**src/rtl/fetch_sequencer.sv**
```systemverilog
// Instruction fetch sequencer: walks a 6-bit PC through a synchronous-read
// instruction memory and presents each word to a valid/ready consumer.
module fetch_sequencer #(
  parameter logic [5:0]  RESET_PC = 6'd0,
  parameter int unsigned CNT_W    = 16
) (
  input  logic             clk,
  input  logic             rst,
  input  logic             start,
  input  logic             halt,
  input  logic             redirect_valid,
  input  logic [5:0]       redirect_addr,
  output logic [5:0]       imem_addr,
  input  logic [31:0]      imem_data,
  output logic             instr_valid,
  input  logic             instr_ready,
  output logic [31:0]      instr_data,
  output logic [5:0]       instr_pc,
  output logic             busy,
  output logic [CNT_W-1:0] fetch_count
);

  localparam int unsigned PC_W = 6;

  typedef enum logic [1:0] {
    ST_IDLE = 2'd0,
    ST_RUN  = 2'd1,
    ST_HALT = 2'd2
  } state_e;

  state_e           state_q, state_d;
  logic [PC_W-1:0]  pc_q, pc_d;
  logic [CNT_W-1:0] cnt_q, cnt_d;

  // State register; reset dominates every other input in the same cycle
  always_ff @(posedge clk) begin
    if (rst) begin
      state_q <= ST_IDLE;
      pc_q    <= RESET_PC;
      cnt_q   <= '0;
    end else begin
      state_q <= state_d;
      pc_q    <= pc_d;
      cnt_q   <= cnt_d;
    end
  end

  // Next-state, memory address and handshake logic
  always_comb begin
    state_d     = state_q;
    pc_d        = pc_q;
    cnt_d       = cnt_q;
    imem_addr   = RESET_PC;
    instr_valid = 1'b0;

    unique case (state_q)
      ST_RUN: begin
        // A redirect squashes the word currently presented
        instr_valid = !redirect_valid;
        if (halt) begin
          imem_addr = RESET_PC;
          state_d   = ST_HALT;
        end else if (redirect_valid) begin
          imem_addr = redirect_addr;
        end else if (instr_ready) begin
          imem_addr = PC_W'(pc_q + PC_W'(1));
        end else begin
          imem_addr = pc_q;
        end
        if (!halt) begin
          pc_d = imem_addr;
        end
        if (instr_valid && instr_ready) begin
          cnt_d = CNT_W'(cnt_q + CNT_W'(1));
        end
      end
      default: begin
        // IDLE and HALT: memory already addressed at RESET_PC, so data is ready next cycle
        if (start) begin
          state_d = ST_RUN;
          pc_d    = RESET_PC;
        end
      end
    endcase
  end

  assign instr_data  = imem_data;
  assign instr_pc    = pc_q;
  assign busy        = (state_q == ST_RUN);
  assign fetch_count = cnt_q;

endmodule

```
**config.mk**
```make
export PLATFORM = asap7
export DESIGN_NAME = fetch_sequencer
export DESIGN_NICKNAME = d
export VERILOG_FILES = /design/src/rtl/fetch_sequencer.sv
export SDC_FILE = /design/constraint.sdc
export NUM_CORES = 1
export LEC_CHECK = 0
export ABC_AREA = 0
export BUFFER_PORTS_ARGS = -buffer_cell BUFx2_ASAP7_75t_R
export CAP_MARGIN = 15
export CORE_AREA = 1 1 8.1 8.3
export CORNER = BC
export DETAILED_ROUTE_END_ITERATION = 8
export DIE_AREA = 0 0 9.1 9.3
export PLACE_DENSITY = 0.81
export SYNTH_ARGS = -nofsm -noshare
export SYNTH_HDL_FRONTEND = slang
export SYNTH_SLANG_ARGS = --single-unit
```
**constraint.sdc**
```tcl
# times in ps, capacitances in fF
create_clock -name clk -period 270 [get_ports clk]
set_input_delay 13.5 -clock clk [delete_from_list [all_inputs] [get_ports clk]]
set_output_delay 13.5 -clock clk [all_outputs]
set_load 1 [all_outputs]
```
# Word-level counts from Yosys, hierarchy flattened
# Cells that the tools add are included.
[classes]
n_addsub = 2
n_eq_ne = 3
muxes = 11
reduce_logical = 6
[op_table]
columns = ["cell", "n"]
rows = [
  ["two-way mux 6 bit", 7],
  ["adder 16 x 1 -> 16 bit (second input constant)", 1],
  ["adder 6 x 1 -> 6 bit (second input constant)", 1],
  ["two-way mux 2 bit", 3],
  ["AND reduction 2 bit", 3],
  ["!= test 2 bit (second input constant)", 2],
  ["== test 2 x 1 -> 1 bit (second input constant)", 1],
  ["nonzero test 2 bit", 1],
  ["logical AND 1 bit", 1],
  ["zero test 1 bit", 1],
  ["two-way mux 1 bit", 1],
]
[totals]
ff_bits = 24
inputBits = 44
output_inout_bits = 62
word_cells = 25

# Depth between registers and ports, before layout
# Gate-level depths: netlist of run 1.
[depth]
depth_word = 6
depth_mapped = 7
depth_no_buf = 5

# Worst setup path before layout of run 1
# No wires, ideal clock.
[synth_timing]
path_type = "register to register"
start = "reg cnt_q[7] (netlist: fetch_count[7])"
end = "reg cnt_q[15] (netlist: fetch_count[15])"
arrival_time_ps = 184.8
path_slack_ps = 69.8
path_stages_with_launch = 7
synth_period_minus_slack_ps = 200.2
cell_sequence = "DFFHQNx1 -> OR4x1 -> OR5x1 -> OR4x1 -> BUFx6f -> OR4x1 -> NAND2x1"
[synth_between]
elab_chain_cells = 1
[synth_rtl]
columns = ["item", "line", "source"]
rows = [
  ["start, declared", "33", "logic [CNT_W-1:0] cnt_q, cnt_d;"],
  ["start signal, assigned", "44", "cnt_q <= cnt_d;"],
  ["adder 16 x 1 -> 16 bit", "74", "cnt_d = CNT_W'(cnt_q + CNT_W'(1));"],
]
# Every way passes these cells.
# A chain may end at the register's enable or synchronous reset.

# Worst setup path after layout of run 1
[layout_timing]
start = "reg pc_q[0] (netlist: instr_pc[0])"
end = "out imem_addr[5]"
[layout_between]
elab_chain_cells = 5
[layout_rtl]
columns = ["item", "line", "source"]
rows = [
  ["start, declared", "32", "logic [PC_W-1:0] pc_q, pc_d;"],
  ["start signal, assigned", "43", "pc_q <= pc_d;"],
  ["adder 6 x 1 -> 6 bit", "66", "imem_addr = PC_W'(pc_q + PC_W'(1));"],
  ["two-way mux 6 bit", "65", "end else if (instr_ready) begin"],
  ["two-way mux 6 bit", "63", "end else if (redirect_valid) begin"],
  ["two-way mux 6 bit", "60", "if (halt) begin"],
  ["two-way mux 6 bit", "56", "unique case (state_q)"],
  ["end, declared", "13", "output logic [5:0] imem_addr,"],
]
# Every way passes these cells.

==> parameters.txt, run 1 <==
Parameter                              Value

Outcome
  Result of the run ... finished, final reports clean

Floorplan
  Starting Density ... between 40% and 50%
  Core Rows ... 26
  Number of top-level pins ... 106
  Die extent in y ... 9.30 um
  Core region area ... about 50 um2
  Die ar. ... approximately 85 um2
  Horizontal die dimension ... 9.10 um

Timing
  Setup slack of the critical path after layout ... between 40 and 50 ps
  Count of endpoints failing hold in the final timing report ... 0
  Final setup fails ... 0
  Setup tns final ... 0 ps
  Actual transition at the worst max-transition pin ... ~110 ps
  Minimum period implied by the final worst setup slack ... 225 ps
  Max Clock Skew ... 2.73 ps
  Setup repair after global routing missed its margin ... no
  Relative slew slack ... between 60% and 70%
  Period utilisation layout ... 83.3%
  FMAX ... between 4 and 5 GHz
  Count of pins over their slew limit ... 0

Placement
  Gpl congestion ... approximately 0.48
  Inst Count DP ... 247
  Pre-CTS worst setup slack ... 54.1 ps
  Half-perimeter wire length of the detailed placement result ... 313 um
  Instance area at placement ... around 23 um2
  IO Port Bufs ... 41

GRT
  Wire length of the first global-routing pass ... 603 um
  M3 Track Usage GR ... 10.4%
  Pin count of the biggest net entering global routing ... 22
  GR Util All Layers ... 5.45%
  Number of global-route vias before repair ... 1473
  M4 usage in global routing ... under 10%
  Routing usage on M2 ... about 11%
  Grt ovf ... 0
  Global-route layer with the greatest usage ... M2

Yosys
  Most instantiated cells after synthesis ... BUFx2 (37), INVx1 (28), DFFHQNx1 (24)
  Synthesized instance count ... 194
  Fraction of synthesis flops using an asynchronous set or reset pin ... 0%
  Total nets after synthesis ... 238
  Cell area after synthesis ... 21.7 um2
  Average instance area after synthesis ... 0.112 um2
  Unique masters post-synth ... 25
  Area contributors post-synth ... DFFHQNx1 (32%), BUFx2 (12%), INVx1 (5.6%)
  Prevailing post-synth register cell ... DFFHQNx1
  Area leader, netlist ... DFFHQNx1
  Sequential share of the synthesized area ... 32.3%
  Fraction of post-synthesis cell area in the top cell type by area ... about 32%
  Count of state elements after synthesis ... 24
  Dominant cell by count in the synthesized netlist ... BUFx2
  Yosys warning count ... 1

Drt
  Vias post-DR ... around 1500
  WL/cell ... 1.49 um
  Antenna-violating nets left ... 0
  Iteration-0 DRC Markers ... 7
  Detailed-router iteration count before antenna repair ... 3
  Vias per cell ... 6.03
  Drt drc ... 0
  Total routed wirelength ... around 380 um

Run
  Number of max-cap violations ... 0

Layout
  Layout cell share with drive strength beyond 1 ... between 40% and 50%
  Final antenna diode count ... 0
  Area of the multi-input gates ... 10.3 um2
  Area growth, synth to finish ... 9.48%
  Fin util ... about 48%
  FF+latch area ... ~7 um2
  Filler cell count ... 279
  Number of nets at the end of the flow ... 248
  Final standard cell area without fillers ... 23.7 um2
  Final std cells w/o fill ... 255

Clock tree
  Clock root buffer ... BUFx2
  CTS HTree Levels ... 1
  Number of clock sinks seen by CTS ... 24
  TritonCTS buffer count ... 3
  Buffer depth of the longest clock path ... 2
  Clock Latency Late Sink ... 36 ps
  CTS tree ... done
  Clock-pin slew of the registers on the worst-case setup and hold paths ... 30 ps

Critical path
  Sort of element at the end of the critical path ... primary output
  Cells along the critical path ... INVx1 -> AND5x1 -> XNOR2x2 -> AO21x1 -> AND2x2 -> BUFx2
  Signal arrival time at the worst endpoint ... 211 ps
  Worst-path maximum fanout ... 5
  Cell type of the slowest stage on the worst timing path ... DFFHQNx1
  Type of element launching the critical path ... flop
  Data required time of the critical path ... 257 ps
  Worst Path Class, Setup ... reg -> out
  Crit path largest cell delay ... 53 ps

Power
  Leakage ... 14.5 nW
  Total power per unit cell area ... between 9000 and 10000 mW/mm2
  VDD IR max ... 2410 uV

Min path
  Type of the tightest min-delay check ... in -> reg
sequential cells by signal, indices dropped and copies added (netlist names):
name         count
fetch_count     16
instr_pc         6
state_q          2
cell type report:
cell class	count	area share (%)
multi-input cells	101	43.5
flip-flops and latches	24	29.5
repair buffers	45	13.8
well taps	52	6.39
inverters	29	5.41
clock buffers	4	1.41
kinds of logic (layout without fill, tap and decap cells):
| logic type | Yosys count | after routing | share of synthesized area (%) |
|---|---|---|---|
| compound gates | 27 | 27 | 13.8 |
| flops | 24 | 24 | 32.3 |
| xor+xnor | 8 | 8 | 5.99 |
| buf+inv | 69 | 78 | 20.1 |
| simple gates | 66 | 66 | 27.8 |
worst paths after layout:
| path | startpoint | end | slack (ps) | depth (start not counted) |
|---|---|---|---|---|
| worst min-delay path | redirect_addr[3] | instr_pc[3] | 2 | 4 |
| worst max register to register | state_q[1] | fetch_count[15] | 55 | 5 |
| worst min register to register | fetch_count[14] | fetch_count[14] | 40 | 1 |
| worst max-delay path | instr_pc[0] | imem_addr[5] | 45 | 6 |
layout by cell type (no fill, tap or decap), drive strengths merged:
cell type / count
BUF: 49
INV: 29
DFFHQN: 24
AND2: 12
AND3: 12
OR3: 11
NAND2: 10
XNOR2: 8
OR4: 7
OA21: 7
NOR2: 6
AOI21: 6
OAI21: 5
AO21: 4
OR5: 4
OR2: 3
AO32: 2
OA22: 2
AND5: 1
OA211: 1
through the flow:
stage / hold slack [ps] / power, W
2_1_floorplan: 22.6 / 0.000176
3_3_place_gp: 27.0 / 0.000173
3_5_place_dp: 27.0 / 0.000173
4_1_cts: 1.56 / 0.000235
5_1_grt: 2.40 / 0.000240
6_report: 2.22 / 0.000233
power by group:
group	internal, W	switching, W	leakage, nW
Combinational	0.0000153	0.0000157	10.4
Sequential	0.000135	0.00000197	3.95
Clock	0.0000241	0.0000408	0.217
per-layer routing:
metal | wire, um | part of all wire [%] | vias to the layer above
M1 | - | - | 615
M2 | 135 | 36 | 754
M3 | 167 | 44 | 81
M4 | 37 | 9.8 | 84
M5 | 37 | 9.8 | 4
M6 | 0 | 0 | 0
M7 | 0 | 0 | -
critical path: cells and delay by family (launching register included):
| family | cells | cell delay (ps) |
|---|---|---|
| xor gates and xnor gates | 1 | 27 |
| and+or+nand+nor | 2 | 49 |
| buffers and inverters | 2 | 30 |
| AOI/OAI and AO/OA | 1 | 16 |
| DFF | 1 | 53 |
what timing repair did:
action	CTS	global route
endpoints found under the hold margin	5	0
setup buffers	0	0
hold buffers	4	0
gates resized for setup	0	0
Note: power is estimated with default switching activity, not from simulation.
==> run 2, diff against run 1 <==
==> config.mk (replaced) <==
export PLATFORM = asap7
export DESIGN_NAME = fetch_sequencer
export DESIGN_NICKNAME = d
export VERILOG_FILES = /design/src/rtl/fetch_sequencer.sv
export SDC_FILE = /design/constraint.sdc
export NUM_CORES = 1
export LEC_CHECK = 0
export ABC_AREA = 1
export BUFFER_PORTS_ARGS = -buffer_cell BUFx2_ASAP7_75t_R
export CAP_MARGIN = 15
export CORE_AREA = 1 1 8.8 9
export CORNER = BC
export DETAILED_ROUTE_END_ITERATION = 8
export DIE_AREA = 0 0 9.8 10
export PLACE_DENSITY = 0.78
export SYNTH_ARGS = -nofsm -noshare
export SYNTH_HDL_FRONTEND = slang
export SYNTH_SLANG_ARGS = --single-unit
==> constraint.sdc (replaced) <==
# times in ps, capacitances in fF
create_clock -name clk -period 193 [get_ports clk]
set_input_delay 9.65 -clock clk [delete_from_list [all_inputs] [get_ports clk]]
set_output_delay 9.65 -clock clk [all_outputs]
set_load 1 [all_outputs]
==> run 2 against run 1 <==
Against the previous run: the flow now finishes with violations (negative setup slack); clock power grew 19%; final cell count is 20% higher; power is 39% higher; routed wire length grew 16%; sequential power rose by 40%; die area grew 16%; clock-buffer cell count fell by 1; largest cell class unchanged; largest power group unchanged.
==> parameters.txt, run 2 <==
Parameter                              Value

Layout
  Flip-flop count of the largest register, all copies and words added ... 16
  Most common cell after layout, fill and taps aside ... BUFx2
  Commonest cells after routing, fill and taps aside ... BUFx2 (42), INVx1 (38), DFFHQNx1 (24)
  Number of nets at the end of the flow ... 295
  Layout cell share with drive strength beyond 1 ... 38.2%
  Final antenna diode count ... 0
  Area growth, synth to finish ... 14.3%

Critical path
  Worst Path Class, Setup ... reg -> out
  Type of element launching the critical path ... flop
  Signal arrival time at the worst endpoint ... 197 ps
  Capture point of the worst reg-to-reg path ... fetch_count[6]
  Setup slack of the worst register-to-register path ... 13 ps
  Data required time of the critical path ... 183 ps
  Worst-path maximum fanout ... 3
  Startpoint of the worst-slack reg-to-reg timing path ... state_q[0]
  Number of cells on the worst reg-to-reg path ... 7
  Sort of element at the end of the critical path ... primary output

Yosys
  Adder and majority gate portion of the synthesized area ... 0%
  Total nets after synthesis ... ~270
  Synthesized-area fraction occupied by and/or/nand/nor cells ... 28.0%
  Dominant cell by count in the synthesized netlist ... INVx1
  Prevailing post-synth register cell ... DFFHQNx1
  Most instantiated cells after synthesis ... INVx1 (39), BUFx2 (33), DFFHQNx1 (24), NAND2x1 (24), NOR2x1 (18)
  Average instance area after synthesis ... 0.110 um2
  Synthesized instance count ... 225
  Area contributors post-synth ... DFFHQNx1 (28%), BUFx2 (9.7%), NAND2x1 (8.4%)
  Post-synthesis xor/xnor area fraction ... 3.87%
  Sequential share of the synthesized area ... between 20% and 30%
  Fraction of post-synthesis cell area in the top cell type by area ... 28.2%
  Compound-gate portion of the synthesized area ... 20.4%
  Unique masters post-synth ... 25
  Count of state elements after synthesis ... 24
  Yosys warning count ... 1
  Cell area after synthesis ... 24.9 um2
  Fraction of synthesis flops using an asynchronous set or reset pin ... 0%
  Combinational family with the most area after synthesis ... simple AND/OR/NAND/NOR gates
  Area leader, netlist ... DFFHQNx1

Power
  Leakage ... 17.9 nW
  Combinational power share ... ~17%
  Reg power frac ... 59.0%
  Total power draw ... 0.000325 W
  Total internal power ... 0.000237 W
  Clock network fraction of total power ... 23.8%
  Switching fraction of total power ... 27.0%
  Switching Power ... around 0.000088 W
  Total power per unit cell area ... 11500 mW/mm2
  VDD IR max ... between 2000 and 3000 uV

Placement
  Gpl congestion ... 0.509
  Half-perimeter wire length of the detailed placement result ... 360 um
  Pre-CTS worst setup slack ... 13.1 ps
  IO Port Bufs ... 41

Drt
  WL/cell ... between 1 and 1.5 um
  Total M3 wirelength after detailed routing ... roughly 200 um
  Antenna-violating nets left ... 0
  Vias per cell ... 5.70
  Detailed-router iteration count before antenna repair ... 2
  Amount of wire on M4 after detailed routing ... 44 um
  Total routed wirelength ... 440 um
  M2 Routed Length ... 163 um
  Drt drc ... 0
  Iteration-0 DRC Markers ... 12
  Vias post-DR ... 1749

GRT
  Grt ovf ... 0
  GR Util All Layers ... 5.66%
  Number of global-route vias before repair ... roughly 1700
  Wire length of the first global-routing pass ... 739 um
  Pin count of the biggest net entering global routing ... 14

Clock tree
  Clock Latency Late Sink ... 36 ps
  Number of clock sinks seen by CTS ... 24
  Clock root buffer ... BUFx2
  CTS HTree Levels ... 1
  Clock-pin slew of the registers on the worst-case setup and hold paths ... 28 ps
  Buffer depth of the longest clock path ... 2
  TritonCTS buffer count ... 3
  CTS tree ... done

Floorplan
  Die extent in y ... 10 um
  Core Rows ... 29
  Starting Density ... 41.1%
  Core region area ... 60.5 um2
  Die ar. ... 98.0 um2
  Number of top-level pins ... around 110
  Horizontal die dimension ... just under 10 um

Run
  Number of max-cap violations ... 0

Timing
  Minimum period implied by the final worst setup slack ... slightly above 200 ps
  Min Hold Slack ... 2.04 ps
  Actual transition at the worst max-transition pin ... ~75 ps
  Count of pins over their slew limit ... 0
  Period utilisation layout ... 107%
  Final setup fails ... 5
  Relative slew slack ... 76.4%
  Count of endpoints failing hold in the final timing report ... 0
  FMAX ... 4.83 GHz
  Setup repair after global routing missed its margin ... yes
  Setup tns final ... -45.3 ps
  Max Clock Skew ... roughly 3.5 ps
  Setup slack of the critical path after layout ... -14.1 ps

Min path
  Endpoint, Worst Hold ... instr_pc[0]
  Type of the tightest min-delay check ... in -> reg
  Worst hold path stage count ... 4
  Startpoint of the most critical hold path ... redirect_addr[0]

Outcome
  Result of the run ... complete, but fails checks
  Failing checks ... negative setup slack
[run 2: changes by cell type after synthesis, sizes merged, moves of 5 or more]
cell	previous run	this run
OR4	7	0
XOR2	0	6
XNOR2	8	0
NAND2	10	27
INV	29	43
OAI21	5	14
OR3	11	0
BUF	40	35
AOI21	6	16
NOR2	6	18
[run 2: power by group through the flow]
| stage | clock [W] | combinational [W] | sequential, W |
|---|---|---|---|
| 2_1_floorplan | 0 | 0.0000516 | 0.000199 |
| 3_3_place_gp | 0 | 0.0000489 | 0.000199 |
| 3_5_place_dp | 0 | 0.0000492 | 0.000200 |
| 4_1_cts | 0.0000798 | 0.0000549 | 0.000192 |
| 5_1_grt | 0.0000830 | 0.0000589 | 0.000192 |
| 6_report | 0.0000774 | 0.0000562 | 0.000192 |
[run 2: worst max path at each step]
stage                    from               to  slack [ps]  depth (start not counted)
2_1_floorplan  fetch_count[2]  fetch_count[11]          18                          7
3_3_place_gp       state_q[0]   fetch_count[6]          18                          7
3_5_place_dp       state_q[0]   fetch_count[6]          13                          7
4_1_cts           instr_pc[0]     imem_addr[4]         -18                          9
5_1_grt           instr_pc[0]     imem_addr[4]         -24                          9
6_report          instr_pc[0]     imem_addr[4]         -14                          9
[run 2: per-layer routing]
metal  vias up  part of all wire, %  global-route usage (%)
M7           -                    0                       0
M6           0                    0                   0.198
M5           6                  8.2                    2.67
M4          88                   10                    2.67
M3          81                   44                    10.9
M2         863                   37                    11.3
M1         711                    -                       -
[run 2: kinds of logic (layout without fill, tap and decap cells)]
logic type,after synthesis,in the layout
buffers and inverters,78,102
AND/OR/NAND/NOR,71,71
AO/OA/AOI/OAI,46,46
flip-flops,24,24
XOR/XNOR,6,6
[run 2: what timing repair did]
item                       in CTS  in global routing
setup endpoints to repair       6                  5
setup buffers                   8                  3
hold endpoints to repair       11                  0
hold buffers                    3                  0
resized for setup               6                  2
pin swaps                       5                  4
[run 2: worst max-delay path: stages (launching register included)]
cell and delay, ps:
DFFHQNx1 45, INVx2 10, NAND2x2 9, NOR2x1 12, NAND2x1 18, NOR2x1 11
XOR2x2 25, OAI21x1 8, INVx1 8, BUFx3 13
[run 2: layout make-up]
class | instances | area [um2]
Clock buffer | 3 | 0.219
Fill cell | 300 | 32.0
Inverter | 43 | 2.11
Multi-Input combinational cell | 123 | 13.1
Sequential cell | 24 | 7.00
Tap cell | 58 | 1.69
Timing Repair Buffer | 56 | 4.33
[run 2: metrics by stage]
step	utilization, %	std cells	instance area, um2
6_report	47.0	307	28.4
5_1_grt	47.0	307	28.4
4_1_cts	46.6	305	28.2
3_5_place_dp	44.6	291	26.9
3_3_place_gp	44.6	291	26.9
2_1_floorplan	-	225	24.9
==> run 3, diff against run 2 <==
==> config.mk (replaced) <==
export PLATFORM = asap7
export DESIGN_NAME = fetch_sequencer
export DESIGN_NICKNAME = d
export VERILOG_FILES = /design/src/rtl/fetch_sequencer.sv
export SDC_FILE = /design/constraint.sdc
export NUM_CORES = 1
export LEC_CHECK = 0
export BUFFER_PORTS_ARGS = -buffer_cell BUFx2_ASAP7_75t_R
export CAP_MARGIN = 15
export CORE_AREA = 1 1 8.5 8.7
export CORNER = BC
export DETAILED_ROUTE_END_ITERATION = 8
export DIE_AREA = 0 0 9.5 9.7
export PLACE_DENSITY = 0.77
export SYNTH_ARGS = -nofsm -noshare
export SYNTH_HDL_FRONTEND = slang
export SYNTH_SLANG_ARGS = --single-unit
==> constraint.sdc (replaced) <==
# times in ps, capacitances in fF
create_clock -name clk -period 193 [get_ports clk]
set_input_delay 9.65 -clock clk [delete_from_list [all_inputs] [get_ports clk]]
set_output_delay 9.65 -clock clk [all_outputs]
set_load 10 [all_outputs]
==> run 3 against run 2 <==
Against the previous run: the flow still finishes with violations (negative setup slack); non-clock buffer count rose by 12; clock-buffer cell count is the same; cell area is 6.6% lower; combinational power grew 17%; clock skew is 0.47 ps lower; global-route usage increased by 0.17 points; sequential power hardly changed.
==> parameters.txt, run 3 (synthesis results as in run 1) <==
Parameter                              Value

Floorplan
  Starting Density ... approximately two fifths
  Core Rows ... 28
  Horizontal die dimension ... 9.50 um
  Die ar. ... 92.2 um2
  Number of top-level pins ... between 100 and 150
  Die extent in y ... 9.70 um
  Core region area ... around 56 um2

Timing
  Count of pins over their slew limit ... 0
  Final setup fails ... 6
  Minimum period implied by the final worst setup slack ... 211 ps
  Relative slew slack ... between 80% and 90%
  FMAX ... 4.73 GHz
  Setup tns final ... -61.6 ps
  Setup slack of the critical path after layout ... -18.2 ps
  Period utilisation layout ... 109%
  Count of endpoints failing hold in the final timing report ... 0
  Setup repair after global routing missed its margin ... yes
  Max Clock Skew ... 3.04 ps
  Actual transition at the worst max-transition pin ... roughly 57 ps

Layout
  Commonest cells after routing, fill and taps aside ... BUFx2 (42), INVx1 (25), DFFHQNx1 (24)
  Flip-flop count of the largest register, all copies and words added ... 16
  Area growth, synth to finish ... 22.5%
  Layout cell share with drive strength beyond 1 ... 49.1%
  Most common cell after layout, fill and taps aside ... BUFx2
  Final standard cell area without fillers ... 26.6 um2
  Final antenna diode count ... 0
  Number of nets at the end of the flow ... 271

Clock tree
  CTS HTree Levels ... 1
  Clock root buffer ... BUFx2
  CTS tree ... done
  TritonCTS buffer count ... 3
  Clock Latency Late Sink ... approximately 37 ps
  Buffer depth of the longest clock path ... 2
  Number of clock sinks seen by CTS ... 24
  Clock-pin slew of the registers on the worst-case setup and hold paths ... around 32 ps

GRT
  Pin count of the biggest net entering global routing ... 15
  Number of global-route vias before repair ... approximately 1700
  Grt ovf ... 0
  GR Util All Layers ... 5.84%
  Wire length of the first global-routing pass ... 702 um

Drt
  Detailed-router iteration count before antenna repair ... 3
  Iteration-0 DRC Markers ... 7
  WL/cell ... 1.52 um
  Drt drc ... 0
  Vias post-DR ... 1653
  Total routed wirelength ... approximately 430 um
  Antenna-violating nets left ... 0
  Vias per cell ... 5.86

Critical path
  Setup slack of the worst register-to-register path ... 7 ps
  Startpoint of the worst-slack reg-to-reg timing path ... fetch_count[5]
  Number of cells on the worst reg-to-reg path ... 6
  Type of element launching the critical path ... flop
  Signal arrival time at the worst endpoint ... approximately 200 ps
  Worst-path maximum fanout ... 2
  Worst Path Class, Setup ... reg -> out
  Sort of element at the end of the critical path ... primary output
  Data required time of the critical path ... 183 ps
  Capture point of the worst reg-to-reg path ... fetch_count[12]

Power
  Leakage ... 18.8 nW
  Reg power frac ... a little under three fifths
  Total power per unit cell area ... 12900 mW/mm2
  Switching Power ... 0.000101 W
  Switching fraction of total power ... 29.5%
  VDD IR max ... 3150 uV
  Combinational power share ... 19.1%
  Clock network fraction of total power ... 25.1%
  Total internal power ... 0.000242 W

Min path
  Startpoint of the most critical hold path ... start
  Worst hold path stage count ... 4
  Endpoint, Worst Hold ... state_q[1]
  Type of the tightest min-delay check ... in -> reg

Placement
  Pre-CTS worst setup slack ... -5.74 ps
  Gpl congestion ... 0.510
  Instance area at placement ... 24.7 um2
  IO Port Bufs ... 41
  Half-perimeter wire length of the detailed placement result ... 342 um

Outcome
  Failing checks ... negative setup slack
  Result of the run ... complete, but fails checks

Run
  Number of max-cap violations ... 0
## run 3: repair_timing
action | 4_1_cts | 5_1_grt
endpoints found under the hold margin | 5 | 0
pin swaps | 4 | 7
resized for setup | 22 | 2
endpoints found under the setup margin | 8 | 9
hold buffers | 4 | 0
setup buffers | 6 | 2
## run 3: worst max-delay path by stage
stage | end | cells after the start | startpoint | slack, ps
floorplan | fetch_count[15] | 6 | fetch_count[7] | -4
global placement | fetch_count[15] | 5 | fetch_count[6] | -4
detailed placement | fetch_count[15] | 5 | fetch_count[6] | -6
CTS | imem_addr[4] | 6 | instr_pc[1] | -18
global route | imem_addr[4] | 6 | instr_pc[2] | -25
finish | imem_addr[4] | 6 | instr_pc[2] | -18
## run 3: cell type report
type	instances	area, um2
flip-flops and latches	24	7.00
well taps	56	1.63
clock buffers	3	0.219
fillers	308	29.8
clock inverters	1	0.0729
repair buffers	68	5.79
inverters	29	1.33
multi-input cells	101	10.5
## run 3: power groups by stage
stage                     clock network [W]  registers [W]  logic (W)
final                             0.0000861       0.000191  0.0000657
after global routing              0.0000913       0.000192  0.0000682
after detailed placement                  0       0.000199  0.0000601
after floorplan                           0       0.000199   0.000105
after CTS                         0.0000870       0.000191  0.0000653
after global placement                    0       0.000199  0.0000598
## run 3: critical path, stage by stage (launching register included)
cell and delay (ps):
DFFHQNx1 45, BUFx3 17, OR4x1 29, OA21x2 20, OR3x1 22, AOI21x1 11
BUFx6f 19
## run 3: routing by layer
metal | GRT usage [%] | share of wire [%] | up-vias | wire length [um]
M7 | 0 | 0 | - | 0
M6 | 0.364 | 0 | 0 | 0
M5 | 3.14 | 7.7 | 10 | 33
M4 | 1.62 | 8.6 | 74 | 37
M3 | 11.5 | 47 | 98 | 200
M2 | 12.1 | 36 | 810 | 156
M1 | - | - | 661 | -
## run 3: through the flow
stage / cells / power (W) / util, % / hold slack (ps)
final: 282 / 0.000343 / 47.1 / 1.50
after detailed placement: 267 / 0.000259 / 43.8 / 19.5
after global routing: 282 / 0.000351 / 47.1 / 1.27
after CTS: 281 / 0.000344 / 46.9 / 1.13
after global placement: 267 / 0.000258 / 43.8 / 19.5
after floorplan: 194 / 0.000304 / - / 18.8
